Note: the PDK is modified. The flow below ran on ASAP7 with modified .lib files, in which the cells' delays, pin capacitances and power were randomly rescaled. The results are therefore not those of the original ASAP7. The other PDK files (.lef, .gds, wire RC) are unchanged.

--- config.mk ---
export PLATFORM = asap7
export DESIGN_NAME = sp_interp_sequencer
export DESIGN_NICKNAME = d
export VERILOG_FILES = /design/src/rtl/sp_interp_sequencer.sv
export SDC_FILE = /design/constraint.sdc
export NUM_CORES = 1
export LEC_CHECK = 0
export BC_NLDM_LIB_FILES = /design/modified/asap7sc7p5t_AO_RVT_FF_nldm_211120.lib /design/modified/asap7sc7p5t_INVBUF_RVT_FF_nldm_220122.lib /design/modified/asap7sc7p5t_OA_RVT_FF_nldm_211120.lib /design/modified/asap7sc7p5t_SIMPLE_RVT_FF_nldm_211120.lib /design/modified/asap7sc7p5t_SEQ_RVT_FF_nldm_220123.lib
export BUFFER_PORTS_ARGS = -buffer_cell BUFx3_ASAP7_75t_R
export CORE_MARGIN = 1.5
export CORE_UTILIZATION = 52
export CORNER = BC
export CTS_CLUSTER_SIZE = 24
export DETAILED_ROUTE_END_ITERATION = 7
export PLACE_DENSITY = 0.8
export SLEW_MARGIN = 15
export SYNTH_ARGS = -nofsm -noshare
export SYNTH_HDL_FRONTEND = slang
export SYNTH_SLANG_ARGS = --single-unit
--- constraint.sdc ---
# times in ps, capacitances in fF
create_clock -name clk -period 470 [get_ports clk]
set_clock_uncertainty 15 [all_clocks]
set_input_delay 70.5 -clock clk [delete_from_list [all_inputs] [get_ports clk]]
set_output_delay 70.5 -clock clk [all_outputs]
set_load 1 [all_outputs]
--- src/rtl/sp_interp_sequencer.sv ---
`timescale 1ns/1ps
// sp_interp_sequencer: assembles an 8x8 byte window for the sub-pixel
// interpolator, holds it while the interpolator settles, captures its 15
// result bytes and drains them as a valid/ready byte stream. Loading the
// next window overlaps draining of the previous results.
module sp_interp_sequencer #(
  parameter int unsigned SETTLE_CYCLES = 2,
  parameter int unsigned CNT_W         = 16
) (
  input  logic             clk,
  input  logic             rst,
  input  logic [7:0]       pix_in,
  input  logic             pix_valid,
  output logic             pix_ready,
  output logic [511:0]     win_flat,
  output logic             win_valid,
  input  logic [119:0]     interp_res,
  output logic [7:0]       res_data,
  output logic [3:0]       res_idx,
  output logic             res_valid,
  input  logic             res_ready,
  output logic             res_last,
  output logic [CNT_W-1:0] win_count
);

  localparam int unsigned PTR_W = 6;
  localparam int unsigned IDX_W = 4;
  localparam int unsigned WIN_W = 512;
  localparam int unsigned RES_W = 120;
  localparam int unsigned SET_W = (SETTLE_CYCLES > 1) ? $clog2(SETTLE_CYCLES) : 1;

  localparam logic [PTR_W-1:0] LAST_PTR   = PTR_W'(63);
  localparam logic [IDX_W-1:0] LAST_IDX   = IDX_W'(14);
  localparam logic [SET_W-1:0] SETTLE_END = SET_W'(SETTLE_CYCLES - 1);

  typedef enum logic [1:0] {
    ST_LOAD,
    ST_SETTLE,
    ST_HOLD
  } state_t;

  state_t             state, state_nxt;
  logic [PTR_W-1:0]   ptr, ptr_nxt;
  logic [SET_W-1:0]   settle_cnt, settle_nxt;
  logic [WIN_W-1:0]   win;
  logic [RES_W-1:0]   res_buf;
  logic               pix_acc_c;
  logic               res_xfer_c;
  logic               buf_free_c;
  logic               capture_c;

  // Buffer can take a new capture when empty or when its last byte leaves now
  assign res_xfer_c = res_valid & res_ready;
  assign buf_free_c = ~res_valid | (res_xfer_c & (res_idx == LAST_IDX));
  assign pix_acc_c  = pix_valid & pix_ready;

  // Load FSM state register and counters
  always_ff @(posedge clk) begin
    if (rst) begin
      state      <= ST_LOAD;
      ptr        <= '0;
      settle_cnt <= '0;
    end else begin
      state      <= state_nxt;
      ptr        <= ptr_nxt;
      settle_cnt <= settle_nxt;
    end
  end

  // Load FSM next-state, handshake and capture decode
  always_comb begin
    state_nxt  = state;
    ptr_nxt    = ptr;
    settle_nxt = settle_cnt;
    capture_c  = 1'b0;
    pix_ready  = 1'b0;
    win_valid  = 1'b0;
    case (state)
      ST_LOAD: begin
        pix_ready = ~rst;
        if (pix_valid & ~rst) begin
          ptr_nxt = ptr + PTR_W'(1);
          if (ptr == LAST_PTR) begin
            state_nxt = ST_SETTLE;
          end
        end
      end
      ST_SETTLE: begin
        win_valid = 1'b1;
        if (settle_cnt == SETTLE_END) begin
          settle_nxt = '0;
          if (buf_free_c) begin
            capture_c = 1'b1;
            state_nxt = ST_LOAD;
          end else begin
            state_nxt = ST_HOLD;
          end
        end else begin
          settle_nxt = settle_cnt + SET_W'(1);
        end
      end
      ST_HOLD: begin
        win_valid = 1'b1;
        if (buf_free_c) begin
          capture_c = 1'b1;
          state_nxt = ST_LOAD;
        end
      end
      default: state_nxt = ST_LOAD;
    endcase
  end

  // Window registers: written only by accepted pixels
  always_ff @(posedge clk) begin
    if (rst) begin
      win <= '0;
    end else if (pix_acc_c) begin
      win[{ptr, 3'b000} +: 8] <= pix_in;
    end
  end

  // Result buffer: capture takes priority and may coincide with the final drain
  always_ff @(posedge clk) begin
    if (rst) begin
      res_buf   <= '0;
      res_idx   <= '0;
      res_valid <= 1'b0;
      win_count <= '0;
    end else if (capture_c) begin
      res_buf   <= interp_res;
      res_idx   <= '0;
      res_valid <= 1'b1;
      win_count <= win_count + CNT_W'(1);
    end else if (res_xfer_c) begin
      if (res_idx == LAST_IDX) begin
        res_idx   <= '0;
        res_valid <= 1'b0;
      end else begin
        res_idx <= res_idx + IDX_W'(1);
      end
    end
  end

  assign win_flat = win;
  assign res_data = 8'(res_buf >> {res_idx, 3'b000});
  assign res_last = res_valid & (res_idx == LAST_IDX);

endmodule
--- asap7_excerpts/config.mk ---
# From asap7/config.mk (excerpt)
# The design's config.mk overrides what is set with ?=.
export DONT_USE_CELLS          = *x1p*_ASAP7* *xp*_ASAP7*
export DONT_USE_CELLS          += SDF* ICG*
export IO_PLACER_H             ?= M4
export IO_PLACER_V             ?= M5
export PLACE_DENSITY ?= 0.60
export MIN_ROUTING_LAYER       ?= M2
export MIN_CLK_ROUTING_LAYER   ?= M4
export MAX_ROUTING_LAYER       ?= M7
--- asap7_excerpts/tech.lef ---
# From asap7/lef/asap7_tech_1x_201209.lef (excerpt)
LAYER M2
  TYPE ROUTING ;
  DIRECTION HORIZONTAL ;
  WIDTH 0.018 ;
  PITCH 0.045 0.036 ;
END M2
LAYER M3
  TYPE ROUTING ;
  DIRECTION VERTICAL ;
  PITCH 0.036 ;
  WIDTH 0.018 ;
END M3
LAYER M4
  TYPE ROUTING ;
  DIRECTION HORIZONTAL ;
  PITCH 0.048 ;
  WIDTH 0.024 ;
END M4
LAYER M5
  TYPE ROUTING ;
  DIRECTION VERTICAL ;
  PITCH 0.048 ;
  WIDTH 0.024 ;
END M5
LAYER M6
  TYPE ROUTING ;
  DIRECTION HORIZONTAL ;
  PITCH 0.064 ;
  WIDTH 0.032 ;
END M6
LAYER M7
  TYPE ROUTING ;
  DIRECTION VERTICAL ;
  PITCH 0.064 ;
  WIDTH 0.032 ;
  TYPE ROUTING ;
  DIRECTION VERTICAL ;
END M7
# From asap7/lef/asap7sc7p5t_28_R_1x_220121a.lef (excerpt)
SITE asap7sc7p5t
  CLASS CORE ;
  SIZE 0.054 BY 0.270 ;
END asap7sc7p5t
--- asap7_excerpts/setRC.tcl ---
# From asap7/setRC.tcl (excerpt)
# kohm/um and fF/um, for estimates until the routed wires are extracted.
set_layer_rc -layer M2 -resistance 4.62311E-02 -capacitance 1.84542E-01
set_layer_rc -layer M3 -resistance 3.63251E-02 -capacitance 1.53955E-01
set_layer_rc -layer M4 -resistance 2.03083E-02 -capacitance 1.89434E-01
set_layer_rc -layer M5 -resistance 1.93005E-02 -capacitance 1.71593E-01
set_layer_rc -layer M6 -resistance 1.18619E-02 -capacitance 1.76146E-01
set_layer_rc -layer M7 -resistance 1.25311E-02 -capacitance 1.47030E-01
set_wire_rc -signal -resistance 3.23151E-02 -capacitance 1.73323E-01
set_wire_rc -clock -resistance 5.13971E-02 -capacitance 1.44549E-01
--- asap7_excerpts/modified/cells.lib ---
/* modified .lib (not the original values) */
/* An excerpt, not the whole library; the values are the modified ones that the flow read. It holds,
   for a selection of cell families, the type with the most total area after synthesis of the first
   run. It also covers part of the worst setup path after synthesis of the first run. Some of that
   path's arcs have their delay table, with only the index points near the path's slews and loads.
   Of an arc's conditions, only those that set its delay on the path are kept. Further tables are
   examples, with their first few index points only. Units and nominal conditions, the same in each
   file, are given once. Everything else is left out. */
/* /design/modified/asap7sc7p5t_AO_RVT_FF_nldm_211120.lib (modified) */
library (asap7sc7p5t_AO_RVT_FF_nldm_211120) {
  delay_model : table_lookup;
  capacitive_load_unit (1,ff);
  leakage_power_unit : "1pW";
  time_unit : "1ps";
  voltage_unit : "1V";
  nom_voltage : 0.77;
  lu_table_template (delay_template_7x7_x1) {
    variable_1 : input_net_transition;
    variable_2 : total_output_net_capacitance;
  }
  cell (AO21x1_ASAP7_75t_R) {
    area : 0.08748;
    leakage_power () {
      value : 225.542;
    }
    pin (Y) {
      direction : output;
      function : "(A1 * A2) + (B)";
    }
    pin (A1) {
      direction : input;
      capacitance : 0.564207;
    }
    pin (A2) {
      direction : input;
      capacitance : 0.577097;
    }
    pin (B) {
      direction : input;
      capacitance : 0.577361;
    }
  }
  cell (AO32x1_ASAP7_75t_R) {
    area : 0.11664;
    pin (Y) {
      direction : output;
      function : "(A1 * A2 * A3) + (B1 * B2)";
      timing () {
        related_pin : "B2";
        timing_sense : positive_unate;
        timing_type : combinational;
        when : "(A1 * A2 * !A3 * B1)";
        cell_fall (delay_template_7x7_x1) {
          index_1 ("10, 20");
          index_2 ("0.72, 1.44");
          values ( \
            "35.1121, 39.0164", \
            "40.0422, 43.9146" \
          );
        }
      }
    }
    pin (A1) {
      direction : input;
      capacitance : 0.505899;
    }
    pin (A2) {
      direction : input;
      capacitance : 0.427461;
    }
    pin (A3) {
      direction : input;
      capacitance : 0.470878;
    }
    pin (B1) {
      direction : input;
      capacitance : 0.442177;
    }
    pin (B2) {
      direction : input;
      capacitance : 0.403211;
    }
  }
}
/* /design/modified/asap7sc7p5t_INVBUF_RVT_FF_nldm_220122.lib (modified) */
library (asap7sc7p5t_INVBUF_RVT_FF_nldm_211120) {
  lu_table_template (delay_template_7x7_x1) {
    variable_1 : input_net_transition;
    variable_2 : total_output_net_capacitance;
  }
  cell (BUFx2_ASAP7_75t_R) {
    area : 0.0729;
    leakage_power () {
      value : 130.468;
    }
    pin (Y) {
      direction : output;
      function : "A";
      timing () {
        related_pin : "A";
        timing_sense : positive_unate;
        timing_type : combinational;
        cell_fall (delay_template_7x7_x1) {
          index_1 ("10, 20, 40");
          index_2 ("1.44, 2.88, 5.76, 11.52");
          values ( \
            "19.0919, 21.9013, 26.7098, 35.5234", \
            "23.0614, 25.8818, 30.6937, 39.4538", \
            "29.0996, 32.0844, 37.0604, 45.9355" \
          );
        }
      }
    }
    pin (A) {
      direction : input;
      capacitance : 0.530879;
    }
  }
  cell (INVx1_ASAP7_75t_R) {
    area : 0.04374;
    leakage_power () {
      value : 61.6446;
    }
    pin (Y) {
      direction : output;
      function : "!A";
      timing () {
        related_pin : "A";
        timing_sense : negative_unate;
        timing_type : combinational;
        cell_rise (delay_template_7x7_x1) {
          index_1 ("5, 10, 20");
          index_2 ("0.72, 1.44");
          values ( \
            "8.28838, 11.4399", \
            "10.647, 14.1236", \
            "13.985, 18.6029" \
          );
        }
      }
    }
    pin (A) {
      direction : input;
      capacitance : 0.861482;
    }
  }
}
/* /design/modified/asap7sc7p5t_OA_RVT_FF_nldm_211120.lib (modified) */
library (asap7sc7p5t_OA_RVT_FF_nldm_211120) {
  lu_table_template (delay_template_7x7_x1) {
    variable_1 : input_net_transition;
    variable_2 : total_output_net_capacitance;
  }
  power_lut_template (power_template_7x7_x1) {
    variable_1 : input_transition_time;
    variable_2 : total_output_net_capacitance;
  }
  cell (OA211x2_ASAP7_75t_R) {
    area : 0.11664;
    leakage_power () {
      value : 148.325;
    }
    pin (Y) {
      direction : output;
      function : "(A1 * B * C) + (A2 * B * C)";
      timing () {
        related_pin : "C";
        timing_sense : positive_unate;
        timing_type : combinational;
        when : "(A1 * A2 * B)";
        cell_fall (delay_template_7x7_x1) {
          index_1 ("10, 20, 40");
          index_2 ("1.44, 2.88");
          values ( \
            "40.4255, 44.5395", \
            "45.0513, 49.1722", \
            "55.0549, 59.1785" \
          );
        }
      }
      internal_power () {
        related_pin : "C";
        when : "(!A1 * A2 * B)";
        rise_power (power_template_7x7_x1) {
          index_1 ("5, 10");
          index_2 ("1.44, 2.88");
          values ( \
            "0.232196, 0.238266", \
            "0.230043, 0.235908" \
          );
        }
      }
    }
    pin (A1) {
      direction : input;
      capacitance : 0.503284;
    }
    pin (A2) {
      direction : input;
      capacitance : 0.53049;
    }
    pin (B) {
      direction : input;
      capacitance : 0.406426;
    }
    pin (C) {
      direction : input;
      capacitance : 0.415953;
    }
  }
}
/* /design/modified/asap7sc7p5t_SIMPLE_RVT_FF_nldm_211120.lib (modified) */
library (asap7sc7p5t_SIMPLE_RVT_FF_nldm_250407) {
  lu_table_template (delay_template_7x7) {
    variable_1 : input_net_transition;
    variable_2 : total_output_net_capacitance;
  }
  power_lut_template (power_template_7x7) {
    variable_1 : input_transition_time;
    variable_2 : total_output_net_capacitance;
  }
  cell (AND3x1_ASAP7_75t_R) {
    area : 0.08748;
    cell_leakage_power : 127.03;
    leakage_power () {
      value : 127.03;
    }
    pin (Y) {
      direction : output;
      function : "(A * B * C)";
      timing () {
        related_pin : "A";
        timing_sense : positive_unate;
        timing_type : combinational;
        cell_rise (delay_template_7x7) {
          index_1 ("5, 10");
          index_2 ("0.72, 1.44, 2.88");
          values ( \
            "20.2033, 23.4869, 29.0938", \
            "21.814, 25.0793, 30.6775" \
          );
        }
      }
    }
    pin (A) {
      direction : input;
      capacitance : 0.574923;
    }
    pin (B) {
      direction : input;
      capacitance : 0.538953;
    }
    pin (C) {
      direction : input;
      capacitance : 0.567967;
    }
  }
  cell (NAND2x1_ASAP7_75t_R) {
    area : 0.08748;
    cell_leakage_power : 193.51;
    leakage_power () {
      value : 193.51;
    }
    pin (Y) {
      direction : output;
      function : "(!A) + (!B)";
      timing () {
        related_pin : "A";
        timing_sense : negative_unate;
        timing_type : combinational;
        cell_rise (delay_template_7x7) {
          index_1 ("5, 10, 20");
          index_2 ("0.72, 1.44");
          values ( \
            "10.3141, 12.9771", \
            "12.494, 15.1729", \
            "16.3514, 19.5389" \
          );
        }
      }
      internal_power () {
        related_pin : "B";
        rise_power (power_template_7x7) {
          index_1 ("5, 10, 20");
          index_2 ("0.72, 1.44, 2.88");
          values ( \
            "0.251222, 0.274667, 0.296119", \
            "0.22913, 0.24947, 0.27313", \
            "0.221319, 0.233488, 0.249813" \
          );
        }
      }
    }
    pin (A) {
      direction : input;
      capacitance : 1.29478;
    }
    pin (B) {
      direction : input;
      capacitance : 1.29666;
    }
  }
  cell (NOR2x1_ASAP7_75t_R) {
    area : 0.08748;
    cell_leakage_power : 58.2586;
    leakage_power () {
      value : 58.2586;
    }
    pin (Y) {
      direction : output;
      function : "(!A * !B)";
      timing () {
        related_pin : "A";
        timing_sense : negative_unate;
        timing_type : combinational;
        cell_rise (delay_template_7x7) {
          index_1 ("5, 10, 20");
          index_2 ("0.72, 1.44");
          values ( \
            "9.19834, 11.7593", \
            "10.8506, 13.4933", \
            "12.9791, 16.13" \
          );
        }
      }
    }
    pin (A) {
      direction : input;
      capacitance : 1.45985;
    }
    pin (B) {
      direction : input;
      capacitance : 1.47961;
    }
  }
  cell (OR3x1_ASAP7_75t_R) {
    area : 0.08748;
    cell_leakage_power : 157.991;
    leakage_power () {
      value : 157.991;
    }
    pin (Y) {
      direction : output;
      function : "(A) + (B) + (C)";
      timing () {
        related_pin : "A";
        timing_sense : positive_unate;
        timing_type : combinational;
        cell_rise (delay_template_7x7) {
          index_1 ("5, 10");
          index_2 ("0.72, 1.44, 2.88");
          values ( \
            "15.2779, 18.4611, 24.4277", \
            "17.4301, 20.6174, 26.5954" \
          );
        }
      }
    }
    pin (A) {
      direction : input;
      capacitance : 0.692917;
    }
    pin (B) {
      direction : input;
      capacitance : 0.649978;
    }
    pin (C) {
      direction : input;
      capacitance : 0.685044;
    }
  }
  cell (XNOR2x2_ASAP7_75t_R) {
    area : 0.16038;
    cell_leakage_power : 257.79;
    leakage_power () {
      value : 257.79;
    }
    pin (Y) {
      direction : output;
      function : "(A * B) + (!A * !B)";
      timing () {
        related_pin : "A";
        timing_sense : non_unate;
        timing_type : combinational;
        cell_rise (delay_template_7x7) {
          index_1 ("5, 10");
          index_2 ("1.44, 2.88");
          values ( \
            "23.6382, 26.2231", \
            "24.9554, 27.5464" \
          );
        }
      }
    }
    pin (A) {
      direction : input;
      capacitance : 1.08224;
    }
    pin (B) {
      direction : input;
      capacitance : 1.01434;
    }
  }
}
/* /design/modified/asap7sc7p5t_SEQ_RVT_FF_nldm_220123.lib (modified) */
library (asap7sc7p5t_SEQ_RVT_FF_nldm_220123) {
  lu_table_template (delay_template_7x7) {
    variable_1 : input_net_transition;
    variable_2 : total_output_net_capacitance;
  }
  power_lut_template (passive_power_template_7x1) {
    variable_1 : input_transition_time;
  }
  cell (DFFHQNx1_ASAP7_75t_R) {
    area : 0.2916;
    leakage_power () {
      value : 263.721;
    }
    pin (QN) {
      direction : output;
      function : "IQN";
      timing () {
        related_pin : "CLK";
        timing_sense : non_unate;
        timing_type : rising_edge;
        cell_fall (delay_template_7x7) {
          index_1 ("5, 10");
          index_2 ("0.72, 1.44");
          values ( \
            "39.954, 44.3784", \
            "41.845, 46.2732" \
          );
        }
      }
    }
    pin (CLK) {
      direction : input;
      capacitance : 0.54811;
      internal_power () {
        when : "(!D * !QN)";
        fall_power (passive_power_template_7x1) {
          index_1 ("5, 10, 20");
          values ( \
            "1.1679, 1.15847, 1.15008" \
          );
        }
      }
    }
    pin (D) {
      direction : input;
      capacitance : 0.652417;
    }
    ff (IQN,IQNN) {
      clocked_on : "CLK";
      next_state : "!D";
    }
  }
}
The following results are with the modified .lib, not the original.
# --- Yosys cells after proc, flatten, opt, wreduce, memory -nomap -nowiden ---
# Index checks and enable logic that the tools add are counted.
# W data, S select, Z words.
totals:
  ff_bits: 662
  in_bits: 132
  output_inout_bits: 544
  elab_cells: 57
classes:
  n_addsub: 5
  n_eq_ne: 8
  shifts: 3
  mux: 17
  bitwise: 8
  n_reduce_logical: 8
ops:
  columns: ["op", "count"]
  rows:
  - ["$bwmux W512", 1]
  - ["$shift A8 B11 Y512 const A", 1]
  - ["$shiftx A8 B11 Y512", 1]
  - ["$shr A120 B7 Y8", 1]
  - ["$add A16 B1 Y16 const B", 1]
  - ["$neg A9 Y11", 1]
  - ["$mux W2", 5]
  - ["$mux W1", 8]
  - ["$ne A2 B2 Y1 const B", 4]
  - ["$add A6 B1 Y6 const B", 1]
  - ["$eq A6 B6 Y1 const B", 1]
  - ["$pmux W2 S3", 1]
  - ["$and A1 B1 Y1", 5]
  - ["$add A4 B1 Y4 const B", 1]
  - ["$eq A4 B4 Y1 const B", 1]
  - ["$mux W4", 1]
  - ["$reduce_and A2 Y1", 2]
  - ["$reduce_and A4 Y1", 1]
  - ["$reduce_bool A2 Y1", 2]
  - ["$reduce_or A2 Y1", 2]
  - ["$eq A2 B1 Y1 const B", 1]
  - ["$eq A2 B2 Y1 const B", 1]
  - ["$logic_not A2 Y1", 1]
  - ["$not A1 Y1", 2]
  - ["other kinds (3)", 3]

# --- Logic depth before layout (Yosys ltp) ---
# Gate-level depths: netlist of the first run.
logic_depth:
  ltp_word: 8
  mapped_depth: 9

# --- Worst setup path after synthesis of the first run ---
# No wires, ideal clock.
synth_timing:
  kind: "reg-to-output"
  startpoint: "register res_idx[0]"
  endpoint: "output port res_data[4]"
  t_arrival_ps: 281.3
  path_slack_ps: 103.2
  stages_incl_launch_ff: 9
  path_buffers: 4
  path_cell_list: "DFFHQNx1 > BUFx2 > BUFx2 > BUFx2 > BUFx2 > OA211x2 > INVx1 > AOI21x1 > AO32x1"
synth_between:
  elab_chain_len: 1
synth_rtl:
  columns: ["item", "line_no", "rtl"]
  rows:
  - ["from (decl)", "19", "output logic [3:0] res_idx,"]
  - ["from (signal assigned)", "139", "res_idx <= res_idx + IDX_W'(1);"]
  - ["$shr A120 B7 Y8", "145", "assign res_data = 8'(res_buf >> {res_idx, 3'b000});"]
  - ["to (decl)", "18", "output logic [7:0] res_data,"]
# Every way passes these cells.

# --- Worst setup path after layout of the first run ---
layout_timing:
  startpoint: "register res_idx[0]"
  endpoint: "output port res_data[6]"
# The elaborated chain is that of the path after synthesis.

# --- Cells and area after synthesis of the first run, for the excerpt's cell types ---
synth_cells_by_type:
  columns: ["cell_type", "count", "total_area_um2"]
  rows:
  - ["DFFHQNx1", 662, 193.039]
  - ["OA211x2", 332, 38.724]
  - ["NAND2x1", 339, 29.656]
  - ["INVx1", 613, 26.813]
  - ["OR3x1", 281, 24.582]
  - ["BUFx2", 256, 18.662]
  - ["AND3x1", 126, 11.022]
  - ["NOR2x1", 121, 10.585]
  - ["AO21x1", 119, 10.410]
  - ["XNOR2x2", 8, 1.283]
  - ["AO32x1", 9, 1.050]
  - ["other types (27)", 642, 69.838]
  - ["total", 3508, 435.665]

# --- Cell delays on the worst setup path before layout of the first run ---
# No wires, ideal clock.
synth_launch:
  kind: "reg-to-output"
  launch_clock_arrival_ps: 0.0
synth_arcs:
  columns: ["cell_type", "pins", "edges", "input_slew_ps", "fanout", "output_load_fF", "arc_delay_ps", "out_arrival_ps"]
  rows:
  - ["DFFHQNx1", "CLK to QN", "rise to fall", 0.0, 1, 0.53, 36.9, 36.9]
  - ["BUFx2", "A to Y", "fall to fall", 14.5, 3, 1.92, 21.8, 58.7]
  - ["BUFx2", "A to Y", "fall to fall", 10.6, 10, 10.67, 34.4, 93.2]
  - ["BUFx2", "A to Y", "fall to fall", 37.0, 10, 6.07, 36.6, 129.7]
  - ["BUFx2", "A to Y", "fall to fall", 23.8, 10, 8.72, 36.4, 166.2]
  - ["OA211x2", "C to Y", "fall to fall", 31.3, 1, 0.86, 49.1, 215.2]
  - ["INVx1", "A to Y", "fall to rise", 14.0, 1, 1.11, 14.1, 229.4]
  - ["AOI21x1", "A1 to Y", "rise to fall", 17.1, 1, 0.40, 12.7, 242.0]
  - ["AO32x1", "B2 to Y", "fall to fall", 15.3, 1, 1.00, 39.2, 281.3]
synth_capture:
  t_arrival_ps: 281.3
  required_ps: 384.5
  path_slack_ps: 103.2

The following results are with the modified .lib, not the original.
==> results of run 1 <==
## critical path: stages, from the launching register on
cell      delay [ps]
DFFHQNx2          61
BUFx6f            31
OA211x2           78
OA211x2           39
OR3x1             35
BUFx3             19
## synthesized netlist by cell type, types with 34 or more instances
library cell	instances	share of area (%)
DFFHQNx1	662	44
INVx1	613	6.2
NAND2x1	339	6.8
OA211x2	332	8.9
OR3x1	281	5.6
BUFx2	256	4.3
OAI21x1	198	5.3
AND3x1	126	2.5
NOR2x1	121	2.4
AO21x1	119	2.4
AND2x2	102	2.0
OA21x2	82	1.9
AND4x1	54	1.3
BUFx3	46	0.92
OR4x1	34	0.80
## per-layer routing
layer  global-route usage (%)  part of all wire (%)  vias to the layer above
M7                      0.130                  0.10                        -
M6                          0                 0.071                        4
M5                       3.90                   4.3                       18
M4                       7.52                    17                      599
M3                       29.2                    45                     3433
M2                       35.8                    34                    19200
M1                          -                     -                    12800
## power by group through the flow
| stage | registers (W) | logic [W] | clock network, W |
|---|---|---|---|
| floorplan | 0.00352 | 0.000124 | 0 |
| finish | 0.00339 | 0.000233 | 0.00178 |
| global placement | 0.00352 | 0.000183 | 0 |
| detailed placement | 0.00352 | 0.000183 | 0 |
| CTS | 0.00339 | 0.000224 | 0.00177 |
| global route | 0.00338 | 0.000237 | 0.00183 |
## flip-flops by register name, summed over array words and instances (netlist names)
| register | cells |
|---|---|
| win_count | 16 |
| res_idx | 4 |
| settle_cnt | 1 |
| ptr | 6 |
| win_flat | 512 |
| res_valid | 1 |
| res_buf | 120 |
| state | 2 |
## worst paths after layout
check | start | endpoint | slack, ps | depth (start not counted)
worst min-delay path | interp_res[113] | res_buf[113] | 5 | 3
worst max-delay path | res_idx[0] | res_data[6] | -9 | 5
worst min register to register | win_count[2] | win_count[2] | 40 | 1
worst max register to register | ptr[2] | win_flat[322] | 25 | 5
## metrics by stage
stage	cells	setup slack [ps]	power, W	instance area, sq um	util (%)
floorplan	3508	103	0.00364	436	-
detailed placement	4205	41.6	0.00370	485	58.7
global route	4483	-5.35	0.00545	517	62.6
finish	4483	-9.34	0.00540	517	62.6
global placement	4205	48.2	0.00370	485	58.7
CTS	4474	4.63	0.00539	516	62.4
## kinds of logic (layout without fill, tap and decap cells)
family / count (synthesis) / in the layout / share of synthesized area, %
AND/OR/NAND/NOR: 1110 / 1110 / 22.8
XOR/XNOR: 9 / 9 / 0.331
AO/OA/AOI/OAI: 798 / 798 / 20.8
flip-flops: 662 / 662 / 44.3
buffers and inverters: 929 / 1638 / 11.8
## area by class of cell
cell class / count / share of cell area [%]
Multi-Input combinational cell: 1917 / 37.0
Clock buffer: 59 / 2.86
Tap cell: 266 / 1.50
Sequential cell: 662 / 37.3
Clock inverter: 7 / 0.186
Timing Repair Buffer: 959 / 15.9
Inverter: 613 / 5.20
## cells in the final DEF (no fill, tap or decap), types with 53 or more instances in the layout
cell type and instances:
OA211x2 332, NAND2x1 339, OA21x2 82, INVx1 610
OR3x1 281, OAI21x1 198, BUFx3 732, NOR2x1 121
AND3x1 126, AND4x1 53, DFFHQNx1 660, BUFx2 210
AND2x2 102, AO21x1 119
## timing repair
| item | in CTS | in global routing |
|---|---|---|
| setup endpoints to repair | 8 | 8 |
| gates cloned | 0 | 0 |
| endpoints found under the hold margin | 121 | 7 |
| hold buffers | 203 | 7 |
| resized for setup | 4 | 7 |
| pin swaps | 0 | 2 |
==> flow_metrics.tcl, run 1 <==
set metrics [dict create \
    status "complete, but fails checks" \
    violations "negative setup slack" \
    cts_made_buffers 38 \
    rsz0062_at_grt "true" \
    setup_violations 5 \
    floorplan.initialDensity_pct 52.7 \
    period_minus_slack_ps 479 \
    grt_overflow 0 \
    p_clk_share_pct 32.9 \
    swShare_pct 17.4 \
    max_freq_mhz 2090 \
    vias_per_cell 8.06 \
    drt-total-wl_um 14000 \
    fp.dieH_um 31.9 \
    dieArea_sq_um 1020 \
    synth_ff_type "DFFHQNx1" \
    first_global_vias 30600 \
    grt_pass1_wl_um 19700 \
    pwr_density_cell_nw_per_um2 10400 \
    antennaDiodeCount 0 \
    syn_inst 3508 \
    p_leak_nw 624 \
    p_sw_w 0.000940 \
    vdd_drop_max_v 0.00476 \
    async_flop_share_pct 0 \
    syn_nets 3640 \
    pwr-share-seq_pct 62.7 \
    gp_congestion 0.619 \
    finalSetupTns_ps -23.6 \
    clk_path_buf_depth 3 \
    wirelength_m2_um 4700 \
    clk_latency_ps 97 \
    min_path_type "input pin to flip-flop" \
    dp_hpwl_um 9920 \
    ant_nets 0 \
    tightestPinTransition_ps 233 \
    wl_m3_um 6240 \
    setup_slack_ps -9.34 \
    h-tree-depth 2 \
    dr_total_vias 36100 \
    first_pass_iters 4 \
    initialDrtViolationCount 1133 \
    start_kind "flip-flop" \
    cap_violations 0 \
    tritoncts "done" \
    multi_input_area_sq_um 191 \
    io_buffers 675 \
    nets 4323 \
    die_x_um 31.9 \
    nFillCells 4182 \
    crit_required_ps 385 \
    pwr-share-comb_pct 4.3 \
    ys_ff_latch 662 \
    cts_sinks 662 \
    period_share_pct 102 \
    synth-seq-area-share_pct 44.3 \
    relSlewSlack_pct 27.2 \
    cp-end-kind "output pin" \
    hold_viol_final 0 \
    area_growth_pct 18.7 \
    pin_count 676 \
    p_int_w 0.00446 \
    crit_arrival_ps 394 \
    synth_area_sq_um 436 \
    crit_fanout 47 \
    rows 106 \
    clk_pin_slew_worst_paths_ps 19 \
    drc 0 \
    yosysWarnings 1 \
    drive_above_1_share_pct 37.9 \
    core-area_sq_um 827 \
    final-seq-area_sq_um 193 \
    critPathKind "flip-flop to output pin" \
    synth.distinct_cells 38 \
    wl_m4_um 2430 \
    synth.avg_cell_area_sq_um 0.124 \
    timing.hold.ws_ps 4.74 \
    cts_setup_buffers 0 \
    wl_per_cell_um 3.12 \
    grtUsageTotal_pct 15.6 \
    grt_max_degree 224 \
    cts-root-buf "BUFx8" \
    slew_viol_final 0 \
]
Power figures use the tool's default switching activity.
==> run 2, diff against run 1 <==
==> constraint.sdc (replaced) <==
# times in ps, capacitances in fF
create_clock -name clk -period 503 [get_ports clk]
set_clock_uncertainty 15 [all_clocks]
set_input_delay 75.45 -clock clk [delete_from_list [all_inputs] [get_ports clk]]
set_output_delay 75.45 -clock clk [all_outputs]
set_load 1 [all_outputs]
The following results are with the modified .lib, not the original.
==> flow_metrics.tcl, run 2 (synthesized netlist as in run 1, its figures left out) <==
set metrics [dict create \
    wl_m4_um 2340 \
    cts-root-buf "BUFx8" \
    clk_latency_ps 97 \
    crit_required_ps 413 \
    dp_hpwl_um 9940 \
    period_share_pct 99.8 \
    io_buffers 675 \
    r2r-start "ptr[4]" \
    drc 0 \
    antennaDiodeCount 0 \
    vias_per_cell 8.03 \
    tightestPinTransition_ps 345 \
    slowest_delay_ps 83 \
    path_cells "BUFx4 -> OA211x2 -> OA211x2 -> OR3x1 -> BUFx3" \
    nets 4231 \
    grtUsageTotal_pct 15.4 \
    first_global_vias 30100 \
    status "complete, but fails checks" \
    hold_viol_final 0 \
    final_common_cell "BUFx3" \
    setup_violations 0 \
    dr_total_vias 35200 \
    die_x_um 31.9 \
    cts_made_buffers 38 \
    critPathKind "flip-flop to output pin" \
    min_path_type "input pin to flip-flop" \
    rr_worst_depth 5 \
    dieArea_sq_um 1020 \
    min-delay-start "res_ready" \
    critPathTopFamily "compound AO/OA/AOI/OAI gates" \
    gp_congestion 0.605 \
    tritoncts "done" \
    clk_path_buf_depth 3 \
    h-tree-depth 2 \
    period_minus_slack_ps 502 \
    dp.cells 4199 \
    grt_max_degree 166 \
    initialDrtViolationCount 929 \
    dpl_worst_slack_ps 40.9 \
    hold_depth 3 \
    p_leak_nw 613 \
    crit_fanout 47 \
    cap_violations 0 \
    area_growth_pct 16.9 \
    cts_sinks 662 \
    cp-end-kind "output pin" \
    final_cell_mix "BUFx3 (728), DFFHQNx1 (660), INVx1 (612)" \
    violations "max-slew violations" \
    pwr_density_cell_nw_per_um2 9790 \
    clk_pin_slew_worst_paths_ps 18 \
    ant_nets 0 \
    floorplan.initialDensity_pct 52.7 \
    rows 106 \
    cp_num_buf_inv 2 \
    cp_common_cell "OA211x2" \
    max_freq_mhz 1990 \
    worst-r2r-setup-slack_ps 28 \
    wl_per_cell_um 3.13 \
    start_kind "flip-flop" \
    timing.hold.ws_ps 4.45 \
    grt_pass1_wl_um 19500 \
    fp.dieH_um 31.9 \
    vdd_drop_max_v 0.00479 \
    setup_slack_ps 1.20 \
    hold_end "res_idx[0]" \
    drt-total-wl_um 13700 \
    critPathSlowestCell "OA211x2" \
    slew_viol_final 58 \
    cts_setup_buffers 0 \
    fin_cells 4391 \
    drive_above_1_share_pct 36.5 \
    relSlewSlack_pct -7.75 \
    crit_arrival_ps 411 \
    first_pass_iters 4 \
    grt_overflow 0 \
    reg2reg_to "win_flat[259]" \
    core-area_sq_um 827 \
    wl_m3_um 6120 \
    largest_reg_flops 512 \
    wirelength_m2_um 4670 \
    pin_count 676 \
]
run 2: cell count changes in the layout (fill, tap and decap cells not counted), sizes merged:
cell	previous run	this run
BUF	1018	923
CKINVDC	2	3
INV	618	620
run 2: layer usage:
metal	vias to the layer above	part of all wire (%)	track usage, %
M1	12700	-	-
M2	18700	34	35.5
M3	3330	45	28.9
M4	515	17	7.15
M5	4	4.3	3.94
M6	2	0	0
M7	-	0.10	0.141
run 2: worst max path at each step:
stage | cells past startpoint | endpoint | from | slack [ps]
after floorplan | 8 | res_data[4] | res_idx[0] | 131
after global placement | 4 | win_flat[503] | rst | 45
after detailed placement | 4 | win_flat[498] | rst | 41
after CTS | 6 | res_data[4] | res_idx[0] | 9
after global routing | 5 | res_data[6] | res_idx[0] | -4
final | 5 | res_data[6] | res_idx[0] | 1
run 2: report_power, final:
part / internal [W] / total (W) / switching, W
Sequential: 0.00316 / 0.00317 / 0.00000295
Combinational: 0.0000760 / 0.000199 / 0.000123
Clock: 0.000874 / 0.00162 / 0.000744
run 2: final cells by class:
class                   instances  area, sq um
clock buffers                  56         14.0
clock inverters                10         1.40
fillers                      4216          318
inverters                     613         26.8
multi-input cells            1917          191
flip-flops and latches        662          193
well taps                     266         7.76
repair buffers                867         74.8
run 2: worst reg2reg max path, stage by stage, from the launching register on:
cell and delay, ps:
DFFHQNx1 87, INVx1 79, OR4x1 93, OR3x1 107, NAND2x1 40, OA211x2 35
run 2: repair_timing:
item                       CTS  global route
setup endpoints to repair    0             5
hold buffers               121             5
hold endpoints to repair   120             5
gates resized for setup      0             1
run 2: stage by stage:
| step | total power (W) | instance area (sq um) | setup TNS, ps | utilization, % |
|---|---|---|---|---|
| 6_report | 0.00498 | 509 | 0 | 61.6 |
| 3_3_place_gp | 0.00346 | 485 | 0 | 58.6 |
| 2_1_floorplan | 0.00340 | 436 | 0 | - |
| 3_5_place_dp | 0.00346 | 485 | 0 | 58.6 |
| 4_1_cts | 0.00498 | 509 | 0 | 61.5 |
| 5_1_grt | 0.00503 | 509 | -6.00 | 61.6 |
